[config.mk]
export PLATFORM = asap7
export DESIGN_NAME = pca9685_regs
export DESIGN_NICKNAME = d
export VERILOG_FILES = /design/src/rtl/pca9685_regs.sv
export SDC_FILE = /design/constraint.sdc
export NUM_CORES = 2
export LEC_CHECK = 0
export ABC_AREA = 1
export BUFFER_PORTS_ARGS = -buffer_cell BUFx2_ASAP7_75t_R
export CAP_MARGIN = 20
export CORE_MARGIN = 0.5
export CORE_UTILIZATION = 55
export CORNER = BC
export CTS_CLUSTER_DIAMETER = 15
export DETAILED_ROUTE_END_ITERATION = 6
export GPL_ROUTABILITY_DRIVEN = 0
export PLACE_DENSITY = 0.69
export SYNTH_ARGS = -nofsm -noshare
export SYNTH_HDL_FRONTEND = slang
export SYNTH_SLANG_ARGS = --single-unit
[constraint.sdc]
# times in ps, capacitances in fF
create_clock -name clk_i -period 350 [get_ports clk_i]
set_input_delay 35 -clock clk_i [delete_from_list [all_inputs] [get_ports clk_i]]
set_output_delay 35 -clock clk_i [all_outputs]
set_load 2 [all_outputs]
[src/rtl/pca9685_regs.sv]
`default_nettype none
// ============================================================================
// pca9685_regs : PCA9685-style register bank (shadowed LED regs) + PWM engine
// Revision     : 1.0
// ============================================================================
module pca9685_regs #(
  parameter int NUM_CH = 16
) (
  input  logic              clk_i,
  input  logic              rst_i,
  input  logic              ptr_load_i,
  input  logic [7:0]        ptr_i,
  input  logic              wr_i,
  input  logic [7:0]        wdata_i,
  input  logic              rd_i,
  output logic [7:0]        rdata_o,
  input  logic              stop_i,
  output logic [NUM_CH-1:0] pwm_o
);

  localparam int         CW         = (NUM_CH > 1) ? $clog2(NUM_CH) : 1;
  localparam logic [7:0] c_last_led = 8'(5 + 4 * NUM_CH);

  logic [7:0]        mode1_q, mode1_d, mode2_q, mode2_d;
  logic [7:0]        prescale_q, prescale_d, ptr_q, ptr_d, rdata_q, rdata_d;
  logic [7:0]        pre_cnt_q, pre_cnt_d;
  logic [11:0]       cnt_q, cnt_d;
  logic [NUM_CH-1:0] pwm_q, pwm_d;
  logic [7:0]        sh_q [NUM_CH][4];
  logic [7:0]        sh_d [NUM_CH][4];
  // Active copy packed as {OFF_H[4:0], OFF_L, ON_H[4:0], ON_L}.
  logic [25:0]       act_q [NUM_CH];
  logic [25:0]       act_d [NUM_CH];

  logic          w_sleep, w_ai, w_invrt;
  logic [7:0]    w_led_off, w_rd_byte, w_led_mask, w_all_mask;
  logic [CW-1:0] w_led_ch;
  logic [1:0]    w_led_b, w_all_b;
  logic          w_led_hit, w_all_hit;

  assign w_sleep    = mode1_q[4];
  assign w_ai       = mode1_q[5];
  assign w_invrt    = mode2_q[4];
  assign w_led_off  = ptr_q - 8'd6;
  assign w_led_ch   = CW'(w_led_off >> 2);
  assign w_led_b    = w_led_off[1:0];
  assign w_led_hit  = (ptr_q >= 8'd6) && (ptr_q <= c_last_led);
  assign w_all_hit  = (ptr_q >= 8'hFA) && (ptr_q <= 8'hFD);
  // 0xFA..0xFD map onto byte lanes 0..3 of every channel.
  assign w_all_b    = ptr_q[1:0] ^ 2'b10;
  assign w_led_mask = w_led_b[0] ? 8'h1F : 8'hFF;
  assign w_all_mask = w_all_b[0] ? 8'h1F : 8'hFF;

  always_comb begin
    w_rd_byte = 8'h00;
    if (ptr_q == 8'h00)      w_rd_byte = mode1_q;
    else if (ptr_q == 8'h01) w_rd_byte = mode2_q;
    else if (w_led_hit)      w_rd_byte = sh_q[w_led_ch][w_led_b];
    else if (ptr_q == 8'hFE) w_rd_byte = prescale_q;
  end

  always_comb begin
    ptr_d      = ptr_q;
    mode1_d    = mode1_q;
    mode2_d    = mode2_q;
    prescale_d = prescale_q;
    rdata_d    = rdata_q;
    sh_d       = sh_q;
    act_d      = act_q;
    // The copy reads sh_q, so a same-cycle write is only seen at the next stop.
    if (stop_i) begin
      for (int i = 0; i < NUM_CH; i++)
        act_d[i] = {sh_q[i][3][4:0], sh_q[i][2], sh_q[i][1][4:0], sh_q[i][0]};
    end
    if (ptr_load_i) begin
      ptr_d = ptr_i;
    end else if (wr_i || rd_i) begin
      if (wr_i) begin
        if (ptr_q == 8'h00)      mode1_d = wdata_i;
        else if (ptr_q == 8'h01) mode2_d = wdata_i;
        else if (w_led_hit)      sh_d[w_led_ch][w_led_b] = wdata_i & w_led_mask;
        else if (w_all_hit) begin
          for (int i = 0; i < NUM_CH; i++) sh_d[i][w_all_b] = wdata_i & w_all_mask;
        end else if ((ptr_q == 8'hFE) && w_sleep) begin
          prescale_d = (wdata_i < 8'd3) ? 8'd3 : wdata_i;
        end
      end else begin
        rdata_d = w_rd_byte;
      end
      if (w_ai) ptr_d = ((ptr_q == c_last_led) || (ptr_q == 8'hFF)) ? 8'h00 : ptr_q + 8'd1;
    end
  end

  always_comb begin
    pre_cnt_d = pre_cnt_q;
    cnt_d     = cnt_q;
    if (w_sleep) begin
      pre_cnt_d = 8'h00;
      cnt_d     = 12'h000;
    end else if (pre_cnt_q >= prescale_q) begin
      pre_cnt_d = 8'h00;
      cnt_d     = cnt_q + 12'd1;
    end else begin
      pre_cnt_d = pre_cnt_q + 8'd1;
    end
  end

  function automatic logic f_raw(input logic [25:0] a, input logic [11:0] cnt);
    logic [11:0] on_v, off_v;
    on_v  = {a[11:8], a[7:0]};
    off_v = {a[24:21], a[20:13]};
    if (a[25])         return 1'b0;
    if (a[12])         return 1'b1;
    if (on_v < off_v)  return (cnt >= on_v) && (cnt < off_v);
    if (on_v > off_v)  return (cnt >= on_v) || (cnt < off_v);
    return 1'b0;
  endfunction

  for (genvar gi = 0; gi < NUM_CH; gi++) begin : g_pwm
    assign pwm_d[gi] = ~w_sleep & (f_raw(act_q[gi], cnt_q) ^ w_invrt);
  end

  always_ff @(posedge clk_i) begin
    if (rst_i) begin
      mode1_q    <= 8'h11;
      mode2_q    <= 8'h04;
      prescale_q <= 8'h1E;
      ptr_q      <= 8'h00;
      rdata_q    <= 8'h00;
      pre_cnt_q  <= 8'h00;
      cnt_q      <= 12'h000;
      pwm_q      <= '0;
      for (int i = 0; i < NUM_CH; i++) begin
        sh_q[i]  <= '{8'h00, 8'h00, 8'h00, 8'h10};
        act_q[i] <= {5'h10, 21'h0};
      end
    end else begin
      mode1_q    <= mode1_d;
      mode2_q    <= mode2_d;
      prescale_q <= prescale_d;
      ptr_q      <= ptr_d;
      rdata_q    <= rdata_d;
      pre_cnt_q  <= pre_cnt_d;
      cnt_q      <= cnt_d;
      pwm_q      <= pwm_d;
      sh_q       <= sh_d;
      act_q      <= act_d;
    end
  end

  assign rdata_o = rdata_q;
  assign pwm_o   = pwm_q;

endmodule
`default_nettype wire

# Word-level counts from Yosys, hierarchy flattened
# Cells that the tools add are included.
dict set report totals {
  register_bits 1004
  out_inout_bits 24
}
dict set report classes {
  n_addsub 4
  magnitude_cmp 76
  eq_ne 4
  mux 330
  bitwise_logic 45
  reduce_logical 52
}
# cell n
set op_table {}
lappend op_table {{512-bit two-way mux} 2}
lappend op_table {{32-bit bitwise mux} 16}
lappend op_table {{512-bit bitwise mux} 1}
lappend op_table {{12-bit less-than comparator} 32}
lappend op_table {{1-bit two-way mux} 288}
lappend op_table {{12-bit >= comparator} 16}
lappend op_table {{12-bit greater-than comparator} 16}
lappend op_table {{32-bit binary-select mux with 4-bit select} 1}
lappend op_table {{32-bit demux with 4-bit select} 1}
lappend op_table {{8-bit two-way mux} 15}
lappend op_table {{32-bit two-way mux} 3}
lappend op_table {{8-bit demux with 2-bit select} 2}
lappend op_table {{1-bit logical AND} 22}
lappend op_table {{1-bit logical OR} 18}
lappend op_table {{8-bit by 1-bit adder with 8-bit output (second input constant)} 2}
lappend op_table {{1-bit bitwise AND} 16}
lappend op_table {{8-bit bitwise AND} 2}
lappend op_table {{8-bit binary-select mux with 2-bit select} 1}
lappend op_table {{8-bit == test (second input constant)} 2}
lappend op_table {{1-bit bitwise XOR} 16}
lappend op_table {{12-bit by 1-bit adder with 12-bit output (second input constant)} 1}
lappend op_table {{8-bit by 1-bit == test with 1-bit output (second input constant)} 1}
lappend op_table {{8-bit by 7-bit == test with 1-bit output (second input constant)} 1}
lappend op_table {{8-bit by 3-bit >= comparator with 1-bit output (second input constant)} 1}
lappend op_table {{23 further kinds} 35}

# Longest topological paths before layout
dict set report depth {
  word_depth 13
  depth_mapped 14
  ltp_nobuf 13
}

# Least setup slack after synthesis
# OpenSTA, ideal clock, no wires.
dict set report synth_path {
  path_type {flip-flop to flip-flop}
  start {reg ptr_q[1]}
  end {reg sh_q[296] in the netlist's numbering}
  setup_ps 15.1
  t_arrival_ps 285.9
  setup_slack_ps 49.0
  path_stages_with_launch 10
  path_buffers 1
  path_cell_list {DFFHQNx1 -> BUFx3 -> OAI21x1 -> XOR2x2 -> OAI21x1 -> INVx2 -> AOI211x1 -> NOR2x2 -> AND3x1 -> OA21x2}
}
dict set report synth_between {
  elab_chain_cells 10
}
# item line_no
set synth_lines {}
lappend synth_lines {{start: declaration} 25} ;# logic [7:0] prescale_q, prescale_d, ptr_q, ptr_d, rdata_q, rdata_d;
lappend synth_lines {{start signal: assignment} 141} ;# ptr_q <= ptr_d;
lappend synth_lines {{6-bit by 3-bit subtractor with 6-bit output} 44} ;# assign w_led_off = ptr_q - 8'd6;
lappend synth_lines {{2-bit inverter with 3-bit output (not written as such)} 81} ;# else if (w_led_hit) sh_d[w_led_ch][w_led_b] = wdata_i & w_led_mask;
lappend synth_lines {{3-bit >= comparator (not written as such) or 3-bit by 1-bit less-than comparator with 1-bit output (tied branches)} 81}
lappend synth_lines {{1-bit logical AND (not written as such)} 81}
lappend synth_lines {{8-bit two-way mux (not written as such)} 81}
lappend synth_lines {{8-bit demux with 2-bit select} 81}
lappend synth_lines {{32-bit two-way mux (not written as such)} 81}
lappend synth_lines {{32-bit demux with 4-bit select} 81}
lappend synth_lines {{512-bit bitwise mux} 81}
lappend synth_lines {{512-bit two-way mux} 81}
lappend synth_lines {{end signal: indexed assignment} 134} ;# sh_q[i] <= '{8'h00, 8'h00, 8'h00, 8'h10};
lappend synth_lines {{end: declaration} 29} ;# logic [7:0] sh_q [NUM_CH][4];
# Parallel ways exist; a longest one is shown, timed or not. The select of a mux whose other input is x is not followed.
# A chain may end at the register's enable or synchronous reset.

# Worst setup path after layout
dict set report layout_path {
  start {reg ptr_q[4]}
  end {reg sh_q[169] in the netlist's numbering}
}
dict set report layout_between {
  elab_chain_cells 8
}
# item line_no
set layout_lines {}
lappend layout_lines {{6-bit by 3-bit subtractor with 6-bit output} 44}
lappend layout_lines {{4-bit inverter with 5-bit output (not written as such)} 81}
lappend layout_lines {{5-bit >= comparator (not written as such) or 5-bit by 1-bit less-than comparator with 1-bit output (tied branches)} 81}
lappend layout_lines {{1-bit logical AND (not written as such)} 81}
lappend layout_lines {{32-bit two-way mux (not written as such)} 81}
lappend layout_lines {{32-bit demux with 4-bit select} 81}
lappend layout_lines {{512-bit bitwise mux} 81}
lappend layout_lines {{512-bit two-way mux} 81}
# Parallel ways exist; a longest one is shown, timed or not.

==> metrics <==
synthesized cell area approximately 860 sq um; CP startpoint kind flop; core area around 1600 sq um; Rows between 100 and 150; FF-to-FF path depth 9; Final ANT Viol Nets 0; per-cell routed wire length about 3.4 um; dpl cells 7138; Endpoint, Worst Hold ptr_q[0]; Fin. Hold Viols 0; WHS Path Cells 5; GRT Total Usage 17.5%; fmax a little under 3000 MHz; Cell variety after synth 35; final core occ 56.8%; fraction of layout cells with a size suffix above 1 between 20% and 30%; largest net degree at the start of global routing about 120; Die Y roughly 41 um; Worst-Skew Late Latency ~85 ps; Post-Syn Instances roughly 7100; Root Driver BUFx8; M2 WL slightly below 9 mm; I/O Pins between 40 and 50; max-cap violations 0; initial DRC count between 1000 and 1500; actual slew at the worst max-slew pin between 300 and 400 ps; worst-path maximum fanout 16; H-tree depth 2; CTS Buf Count 51; total routed wirelength about 25 mm; sequential share of the synthesized area 30.8%; Layout Skew 11.2 ps; Die Wd around 41 um; Post-synth ARST share 0%; WP data required around 420 ps; CTS Sinks ~910; post-route cell area around 880 sq um; Die Area about 1600 sq um; WHS 5.93 ps; post-synth top area share 30.8%; Worst Path Arrival ~410 ps; Vias per Instance about 8.8; Initial DRT Pass Iterations 4; Vias between 60000 and 70000; # setup viols final 0; most frequent cell after synthesis DFFHQNx1; vias in the first global route about 54000; Design Power approximately 10 mW; Syn-to-layout area delta 2.61%; routed wl M3 approximately 12 mm; Final Non-Filler Cells about 7300; power per cell area ~11000 nW/um^2; pre-CTS worst setup slack around 7.1 ps; unrepaired setup endpoints after global routing false; syn_nets about 7100; Rel. slew slack 5.16%; Slew Viols, Final 0; fin crit share between 90% and 100%; crit path kind reg2reg; Main synth FF type DFFHQNx1; Peak VDD IR 5.65 mV; Lkg Pwr 571 nW; HPWL after DPL 17.4 mm; DRC 0; Max clock buf depth 3; reg2reg end sh_q[169]; Ys Warns 1; nets a little under 7000; crit end category flop; Placed Area 859 sq um; status complete, no violations; starting density of the core a little under three fifths; clock transition at the registers of the reported paths between 15 and 20 ps; Worst R2R Start ptr_q[4]; CTS tree done; #FFs+latches synth 908; R2R setup slack roughly 4.1 ps; Port Buffer Count between 40 and 50; Post-Syn Area per Cell ~0.12 sq um; Hold Crit Start ptr_i[0]; Final min period 346 ps; Fillers between 8000 and 9000; Hold Crit Class in2reg; first-pass GRT wire length between 30 and 40 mm; Worst Setup Slack, final 4.09 ps; # diodes 0; post-synth top area cell DFFHQNx1; total gr overflow 0; Post-synth top cells DFFHQNx1, AOI21x1, NAND2x1, INVx1, OA21x2; total negative setup slack 0 ps; M4 routed WL 3.44 mm; Area contributors post-synth DFFHQNx1, AOI21x1, NAND2x1, OA21x2, OAI21x1
[critical path, stage by stage, from the launching register on]
cell and delay [ps]:
DFFHQNx2 56, AND4x1 40, INVx1 13, OA21x2 22
BUFx3 29, AOI211x1 53, NOR2x1 52, NAND2x1 37
NAND2x1 12, AOI21x1 9
[timing repair]
| item | CTS | global route |
|---|---|---|
| hold endpoints to repair | 70 | 0 |
| setup endpoints to repair | 2 | 36 |
| gates resized for setup | 1 | 4 |
| hold buffers | 23 | 0 |
| gates cloned | 0 | 0 |
| setup buffers | 0 | 3 |
| pin swaps | 0 | 2 |
[placed cells by master (no fill, tap or decap), drive strengths merged]
cell type,count
DFFHQN,908
AOI21,891
NAND2,718
INV,701
OA21,561
AO21,499
NOR2,485
OAI21,399
BUF,367
AND3,225
MAJ,199
OR4,178
XNOR2,136
XOR2,133
AND2,119
NAND3,78
AOI22,64
OA211,47
AO22,34
NOR3,30
AOI211,29
AND4,22
OR2,21
OAI22,19
OR3,18
OA22,5
CKINVDC,2
AND5,1
OR5,1
AOI221,1
[where the power goes]
group	internal, mW	switching (mW)
logic	0.889	1.47
registers	4.06	0.176
clock network	1.68	1.51
[routing by layer]
metal  track usage, %  up-vias  part of all wire (%)
M1                  -    23300                     -
M2               41.7    36000                    35
M3               35.2     4549                    48
M4               5.43      394                    14
M5               2.90        8                   2.5
M6                  0        6                 0.016
M7             0.0970        -                 0.089
[cell families (layout without fill, tap and decap cells)]
logic type / Yosys count / in the layout / synth area share (%)
AO/OA/AOI/OAI: 2549 / 2549 / 32.5
AND/OR/NAND/NOR: 1896 / 1896 / 20.6
buffers and inverters: 1230 / 1070 / 8.15
flip-flops: 908 / 908 / 30.8
XOR/XNOR: 269 / 269 / 5.01
adder cells (fa/ha/maj): 199 / 199 / 3.03
[worst max path at each step]
stage	from	end	cells after the start
global placement	ptr_q[3]	sh_q[29]	9
finish	ptr_q[4]	sh_q[169]	9
floorplan	ptr_q[1]	sh_q[296]	9
CTS	ptr_q[4]	sh_q[286]	8
detailed placement	ptr_q[4]	sh_q[271]	9
global route	ptr_q[5]	sh_q[348]	9
[sequential cells by signal (all words and copies together) (netlist names)]
signal and cells:
pre_cnt_q 8, prescale_q 8, pwm_o 16, mode1_q 8
ptr_q 8, sh_q 416, cnt_q 12, act_q 416
mode2_q 8, rdata_o 8
[area by class of cell]
| type | count | area, sq um | share of cell area (%) |
|---|---|---|---|
| Tap cell | 366 | 10.7 | 1.21 |
| Sequential cell | 908 | 265 | 30.0 |
| Clock inverter | 13 | 1.74 | 0.196 |
| Clock buffer | 80 | 20.7 | 2.34 |
| Multi-Input combinational cell | 4913 | 526 | 59.6 |
| Inverter | 690 | 30.5 | 3.45 |
| Timing Repair Buffer | 287 | 28.7 | 3.25 |
No activity file was read; power rests on OpenSTA's default activity.
